File: config.mk
export PLATFORM = asap7
export DESIGN_NAME = sm_prob_reader
export DESIGN_NICKNAME = d
export VERILOG_FILES = /design/src/rtl/sm_pkg.sv /design/src/rtl/sm_prob_fifo.sv /design/src/rtl/sm_prob_reader.sv
export SDC_FILE = /design/constraint.sdc
export NUM_CORES = 1
export LEC_CHECK = 0
export ABC_AREA = 0
export BUFFER_PORTS_ARGS = -buffer_cell BUFx2_ASAP7_75t_R
export CAP_MARGIN = 20
export CELL_PAD_IN_SITES_DETAIL_PLACEMENT = 1
export CELL_PAD_IN_SITES_GLOBAL_PLACEMENT = 2
export CORE_MARGIN = 1
export CORE_UTILIZATION = 36
export CORNER = BC
export DETAILED_ROUTE_END_ITERATION = 10
export GPL_TIMING_DRIVEN = 0
export PLACE_DENSITY_LB_ADDON = 0.1
export SYNTH_ARGS = -nofsm -noshare
export SYNTH_HDL_FRONTEND = slang
export SYNTH_SLANG_ARGS = --single-unit
File: constraint.sdc
# times in ps, capacitances in fF
create_clock -name clk -period 427 [get_ports clk]
set_clock_uncertainty 15 [all_clocks]
set_input_delay 85.4 -clock clk [delete_from_list [all_inputs] [get_ports clk]]
set_output_delay 85.4 -clock clk [all_outputs]
set_load 10 [all_outputs]
File: src/rtl/sm_pkg.sv
// Shared types and default sizing for the softermax probability reader.
package sm_pkg;

  typedef enum logic [1:0] {
    IDLE  = 2'd0,
    READ  = 2'd1,
    DRAIN = 2'd2
  } sm_state_e;

  localparam int SM_ROW_WIDTH  = 8;
  localparam int SM_LARGE_SIZE = 32;
  localparam int SM_OUT_SIZE   = 8;

endpackage

File: src/rtl/sm_prob_fifo.sv
// Two-entry output FIFO built as head/tail registers so the head drives the
// block outputs directly from flops.
module sm_prob_fifo
  import sm_pkg::*;
#(
  parameter int DW = SM_OUT_SIZE,
  parameter int IW = 3
) (
  input  logic          clk,
  input  logic          rst,
  input  logic          i_push,
  input  logic [DW-1:0] i_data,
  input  logic [IW-1:0] i_idx,
  input  logic          i_last,
  input  logic          i_ready,
  output logic          o_valid,
  output logic [DW-1:0] o_data,
  output logic [IW-1:0] o_idx,
  output logic          o_last,
  output logic [1:0]    o_count
);

  logic          r_head_v, r_tail_v;
  logic [DW-1:0] r_head_d, r_tail_d;
  logic [IW-1:0] r_head_i, r_tail_i;
  logic          r_head_l, r_tail_l;
  logic          w_pop;

  assign w_pop = r_head_v & i_ready;

  // Head/tail update; the reader's credit rule guarantees no push into a full FIFO.
  always_ff @(posedge clk) begin
    if (rst) begin
      r_head_v <= 1'b0;
      r_head_d <= '0;
      r_head_i <= '0;
      r_head_l <= 1'b0;
      r_tail_v <= 1'b0;
      r_tail_d <= '0;
      r_tail_i <= '0;
      r_tail_l <= 1'b0;
    end else if (i_push) begin
      if (!r_head_v || (w_pop && !r_tail_v)) begin
        r_head_v <= 1'b1;
        r_head_d <= i_data;
        r_head_i <= i_idx;
        r_head_l <= i_last;
      end else if (w_pop) begin
        r_head_d <= r_tail_d;
        r_head_i <= r_tail_i;
        r_head_l <= r_tail_l;
        r_tail_d <= i_data;
        r_tail_i <= i_idx;
        r_tail_l <= i_last;
      end else begin
        r_tail_v <= 1'b1;
        r_tail_d <= i_data;
        r_tail_i <= i_idx;
        r_tail_l <= i_last;
      end
    end else if (w_pop) begin
      r_head_v <= r_tail_v;
      r_head_d <= r_tail_d;
      r_head_i <= r_tail_i;
      r_head_l <= r_tail_l;
      r_tail_v <= 1'b0;
    end
  end

  assign o_valid = r_head_v;
  assign o_data  = r_head_d;
  assign o_idx   = r_head_i;
  assign o_last  = r_head_l;
  assign o_count = {1'b0, r_head_v} + {1'b0, r_tail_v};

endmodule

File: src/rtl/sm_prob_reader.sv
// Reads one softermax probability row, quantizes it and streams it out with
// valid/ready. Define SM_PROB_ROUND_EN for round-half-up instead of truncation.
module sm_prob_reader
  import sm_pkg::*;
#(
  parameter int ROW_WIDTH  = SM_ROW_WIDTH,
  parameter int LARGE_SIZE = SM_LARGE_SIZE,
  parameter int OUT_SIZE   = SM_OUT_SIZE
) (
  input  logic                         clk,
  input  logic                         rst,
  input  logic                         norm_valid,
  output logic [$clog2(ROW_WIDTH)-1:0] read_addr,
  input  logic [LARGE_SIZE:0]          prob_buffer_out,
  output logic                         out_valid,
  input  logic                         out_ready,
  output logic [OUT_SIZE-1:0]          out_data,
  output logic [$clog2(ROW_WIDTH)-1:0] out_idx,
  output logic                         out_last,
  output logic                         busy,
  output logic                         err_overrun
);

  localparam int AW    = $clog2(ROW_WIDTH);
  localparam int SHIFT = LARGE_SIZE - OUT_SIZE;
  localparam logic [AW-1:0]         LAST_ADDR = AW'(ROW_WIDTH - 1);
  localparam logic [LARGE_SIZE+1:0] SAT_LIM   = (LARGE_SIZE+2)'(1'b1) << OUT_SIZE;
`ifdef SM_PROB_ROUND_EN
  localparam logic [LARGE_SIZE+1:0] RND = (LARGE_SIZE+2)'(1'b1) << (SHIFT - 1);
`else
  localparam logic [LARGE_SIZE+1:0] RND = '0;
`endif

  function automatic logic [OUT_SIZE-1:0] quantize(input logic [LARGE_SIZE:0] p);
    logic [LARGE_SIZE+1:0] w_sum;
    w_sum = ({1'b0, p} + RND) >> SHIFT;
    if (w_sum >= SAT_LIM) begin
      quantize = '1;
    end else begin
      quantize = w_sum[OUT_SIZE-1:0];
    end
  endfunction

  sm_state_e     r_state, w_state_nxt;
  logic [AW-1:0] r_read_addr, r_rd_idx;
  logic          r_rd_pend, r_busy, r_err;
  logic          w_issue, w_pop;
  logic          w_fifo_valid, w_fifo_last;
  logic [1:0]    w_fifo_count;

  assign w_pop   = w_fifo_valid & out_ready;
  // The slot freed by this cycle's pop counts as a credit, keeping the stream bubble-free.
  assign w_issue = (r_state == READ) &&
                   (({1'b0, w_fifo_count} + {2'b00, r_rd_pend}) < (3'd2 + {2'b00, w_pop}));

  // Next-state decode.
  always_comb begin
    w_state_nxt = r_state;
    case (r_state)
      IDLE: begin
        if (norm_valid) w_state_nxt = READ;
        else            w_state_nxt = IDLE;
      end
      READ: begin
        if (w_issue && (r_read_addr == LAST_ADDR)) w_state_nxt = DRAIN;
        else                                       w_state_nxt = READ;
      end
      DRAIN: begin
        if (w_pop && w_fifo_last) w_state_nxt = IDLE;
        else                      w_state_nxt = DRAIN;
      end
      default: w_state_nxt = IDLE;
    endcase
  end

  // State, read address, in-flight read tracking and the sticky overrun flag.
  always_ff @(posedge clk) begin
    if (rst) begin
      r_state     <= IDLE;
      r_busy      <= 1'b0;
      r_read_addr <= '0;
      r_rd_pend   <= 1'b0;
      r_rd_idx    <= '0;
      r_err       <= 1'b0;
    end else begin
      r_state   <= w_state_nxt;
      r_busy    <= (w_state_nxt != IDLE);
      r_rd_pend <= w_issue;
      if ((r_state == IDLE) && norm_valid) begin
        r_read_addr <= '0;
      end else if (w_issue) begin
        r_read_addr <= r_read_addr + 1'b1;
      end
      if (w_issue) begin
        r_rd_idx <= r_read_addr;
      end
      if (norm_valid && (r_state != IDLE)) begin
        r_err <= 1'b1;
      end
    end
  end

  sm_prob_fifo #(
    .DW (OUT_SIZE),
    .IW (AW)
  ) u_fifo (
    .clk     (clk),
    .rst     (rst),
    .i_push  (r_rd_pend),
    .i_data  (quantize(prob_buffer_out)),
    .i_idx   (r_rd_idx),
    .i_last  (r_rd_idx == LAST_ADDR),
    .i_ready (out_ready),
    .o_valid (w_fifo_valid),
    .o_data  (out_data),
    .o_idx   (out_idx),
    .o_last  (w_fifo_last),
    .o_count (w_fifo_count)
  );

  assign out_valid   = w_fifo_valid;
  assign out_last    = w_fifo_last;
  assign read_addr   = r_read_addr;
  assign busy        = r_busy;
  assign err_overrun = r_err;

endmodule

==> Flow_metrics.wiki <==
{| class="wikitable"
! Metric !! Value
|-
| Core Rows || 31
|-
| Crit path capture type || primary output
|-
| TritonCTS clock tree || built
|-
| Crit path max-delay cell type || DFFHQNx1_ASAP7_75t_R
|-
| Power per standard cell area || between 8000 and 9000 mW/mm²
|-
| Reported max-cap violation count || 0
|-
| Net Switching || about 0.080 mW
|-
| Total DRC errors in the routed layout || 0
|-
| Largest net degree at the start of global routing || 11
|-
| Final hold violations || 0
|-
| Synthesized cell area || about 26 µm²
|-
| Cell variety after synth || 25
|-
| Biggest cell delay along the critical path || approximately 48 ps
|-
| Worst Max-Slew Pin Slew || 50.46 ps
|-
| Mean instance size in the synthesized netlist || between 0.1 and 0.15 µm²
|-
| Number of hold-repair buffers added at the cts stage || 0
|-
| Starting Density || 36.81%
|-
| Internal || between 0.15 and 0.2 mW
|-
| Overflow left after global routing || 0
|-
| Root buffer cell || BUFx2_ASAP7_75t_R
|-
| Highest-count cells in the layout ignoring fill and taps || 44 x BUFx2_ASAP7_75t_R, 37 x DFFHQNx1_ASAP7_75t_R, 33 x INVx1_ASAP7_75t_R
|-
| Avg WL per Cell || a little under 2 µm
|-
| Top-level port count || 55
|-
| Share of layout cells above drive strength 1 || between 30% and 40%
|-
| Final Instance Area || a little over 30 µm²
|-
| # fillers || 451
|-
| Die Area || about 110 µm²
|-
| Post-route total power || roughly 0.26 mW
|-
| All-layer global routing usage || about 6.5%
|-
| Post-synthesis to final-layout area growth || 16.97%
|-
| Half-perimeter wire length of the detailed placement result || 430.1 µm
|-
| Number of cells produced by synthesis || between 150 and 200
|-
| Count of pins over their slew limit || 0
|-
| Number of global-route vias before repair || 1,905
|-
| Reg power frac || between 50% and 60%
|-
| Share of total power in the clock network || 25.6%
|-
| Fin Hold WS || 22.71 ps
|-
| Count of endpoints failing setup in the final report || 0
|-
| Final worst path period share || roughly 64%
|-
| Vias per Instance || around 6.4
|-
| Number of I/O port buffers || 28
|-
| Maximum level of the CTS H-tree || 2
|-
| Iteration count of the initial detailed-routing pass || 4
|-
| Startpoint type of the worst setup path || flop
|-
| Switching fraction of total power || 30.93%
|-
| Required time of the worst setup path || around 330 ps
|-
| Worst Path Class, Setup || flop to primary output
|-
| Worst supply voltage drop on vdd || about 1.7 mV
|-
| Clk sink count || 37
|-
| RSZ-0062 raised after global routing || no
|-
| Final weighted congestion of routability-driven global placement || between 0.5 and 0.6
|-
| Yosys Warn Count || 1
|-
| Worst relative slew slack || approximately 84%
|-
| Antenna cell count || 0
|-
| Outcome || finished, final reports clean
|-
| Register area share after synthesis || about two fifths
|-
| Buf+Inv Stages, Crit Path || 3
|-
| Max Freq || ~3700 MHz
|-
| Number of nets with antenna violations after detailed routing || 0
|-
| Std-Cell Core Area || 70.51 µm²
|-
| Crit path max-delay family || buffers and inverters
|-
| Accumulated negative setup slack || 0 ps
|-
| Leakage power figure || around 18 nW
|-
| Clock buffer depth || 2
|-
| Cell occurring most often along the worst timing path || BUFx2_ASAP7_75t_R
|-
| Worst-path clk slew || between 20 and 25 ps
|-
| Chip width || between 10 and 15 µm
|-
| Synthesized Nets || 236
|-
| Part of the power in combinational logic || 19.9%
|-
| Largest fanout on the critical path || 10
|-
| Most common cell after layout, fill and taps aside || BUFx2_ASAP7_75t_R
|-
| Vias after detailed routing || around 1,900
|-
| Post-CTS Resized || 0
|-
| #FFs+latches synth || 37
|-
| Total wirelength of the detailed-routed design || around 580 µm
|-
| Clock insertion delay at the later pin of the skew report || roughly 38 ps
|-
| DRC violation total after the first TritonRoute iteration || 20
|-
| Total Nets Final || 271
|-
| Number of buffers created by CTS || 5
|-
| Die extent in y || around 10 µm
|-
| Instance area at placement || 29.80 µm²
|-
| Critical path data arrival time || between 150 and 200 ps
|-
| Global-route wire length before repair || approximately 910 µm
|-
| Count of buffers added by post-CTS timing repair for setup || 0
|-
| Time the final worst path needs with I/O delays and setup || 273.7 ps
|-
| Worst Hold Class || flop to flop
|-
| List of cells traversed by the critical path || INVx1, BUFx2, BUFx2
|}
-- Yosys cell counts, drive strengths merged --
| master | n | area [µm²] |
|---|---|---|
| AND3 | 15 | 1.312 |
| OR5 | 1 | 0.1166 |
| INV | 33 | 1.443 |
| AND2 | 3 | 0.2624 |
| DFFHQN | 37 | 10.79 |
| OA21 | 4 | 0.4082 |
| AO21 | 7 | 0.6269 |
| OA211 | 14 | 1.633 |
| OAI21 | 9 | 1.050 |
| OR2 | 3 | 0.3499 |
| OR3 | 10 | 0.8748 |
| BUF | 14 | 1.312 |
| XNOR2 | 1 | 0.1604 |
| AND5 | 1 | 0.1166 |
| AOI21 | 18 | 2.100 |
| AO221 | 12 | 1.750 |
| OR4 | 2 | 0.2041 |
| NAND2 | 9 | 0.7873 |
| OA31 | 1 | 0.2187 |
| NOR2 | 5 | 0.4374 |
-- kinds of logic (layout without fill, tap and decap cells) --
kind of cell,after synthesis,count (layout),synth area share (%)
AND/OR/NAND/NOR,49,49,17.19
buffers and inverters,47,82,10.62
XOR/XNOR,1,1,0.6180
flip-flops,37,37,41.57
AO/OA/AOI/OAI,65,65,30.00
-- worst paths after layout --
check                 start          end  slack [ps]  cells after the start
min             err_overrun  err_overrun          23                      1
max reg2reg       r_rd_pend   r_state[1]         231                      5
max          u_fifo.o_valid    out_valid         153                      3
min reg2reg     err_overrun  err_overrun          23                      1
-- power groups by stage --
stage / registers, mW / logic (mW) / clock network [mW]
after floorplan: 0.146 / 0.0413 / 0
after global routing: 0.142 / 0.0538 / 0.0710
after detailed placement: 0.147 / 0.0522 / 0
after global placement: 0.147 / 0.0516 / 0
after CTS: 0.142 / 0.0523 / 0.0670
final: 0.142 / 0.0518 / 0.0666
-- worst register-to-register path, stage by stage, from the launching register on --
cell and delay [ps]:
DFFHQNx1_ASAP7_75t_R 56, OA31x2_ASAP7_75t_R 29, OA211x2_ASAP7_75t_R 19, BUFx3_ASAP7_75t_R 18
AND5x1_ASAP7_75t_R 35, OR2x2_ASAP7_75t_R 16
-- metrics by stage --
step	cells	setup WS (ps)	utilization, %
6_report	296	153.3	43.05
4_1_cts	296	152.9	43.05
5_1_grt	296	147.3	43.05
2_1_floorplan	199	196.4	-
3_5_place_dp	289	190.1	42.27
3_3_place_gp	289	190.9	42.27
-- final cells by class --
class                           instances  area, µm²  share of cell area, %
Buffer                                 14      1.312                  4.323
Clock buffer                            7     0.5540                  1.825
Inverter                               33      1.443                  4.755
Multi-Input combinational cell        115      12.41                  40.87
Sequential cell                        37      10.79                  35.54
Tap cell                               62      1.808                  5.956
Timing Repair Buffer                   28      2.041                  6.724
-- sequential cells by signal, summed over array words and instances (netlist names), 2 cells and up --
signal	cells
r_state	2
u_fifo.o_data	8
u_fifo.r_tail_d	8
r_rd_idx	3
read_addr	3
u_fifo.o_idx	3
u_fifo.r_tail_i	3
-- per-layer routing --
metal	GRT usage, %	wire length (µm)
M2	13.68	234
M3	13.44	283
M4	2.461	34
M5	2.218	23
M6	0	0
M7	0	0
Note: power is estimated with default switching activity, not from simulation.
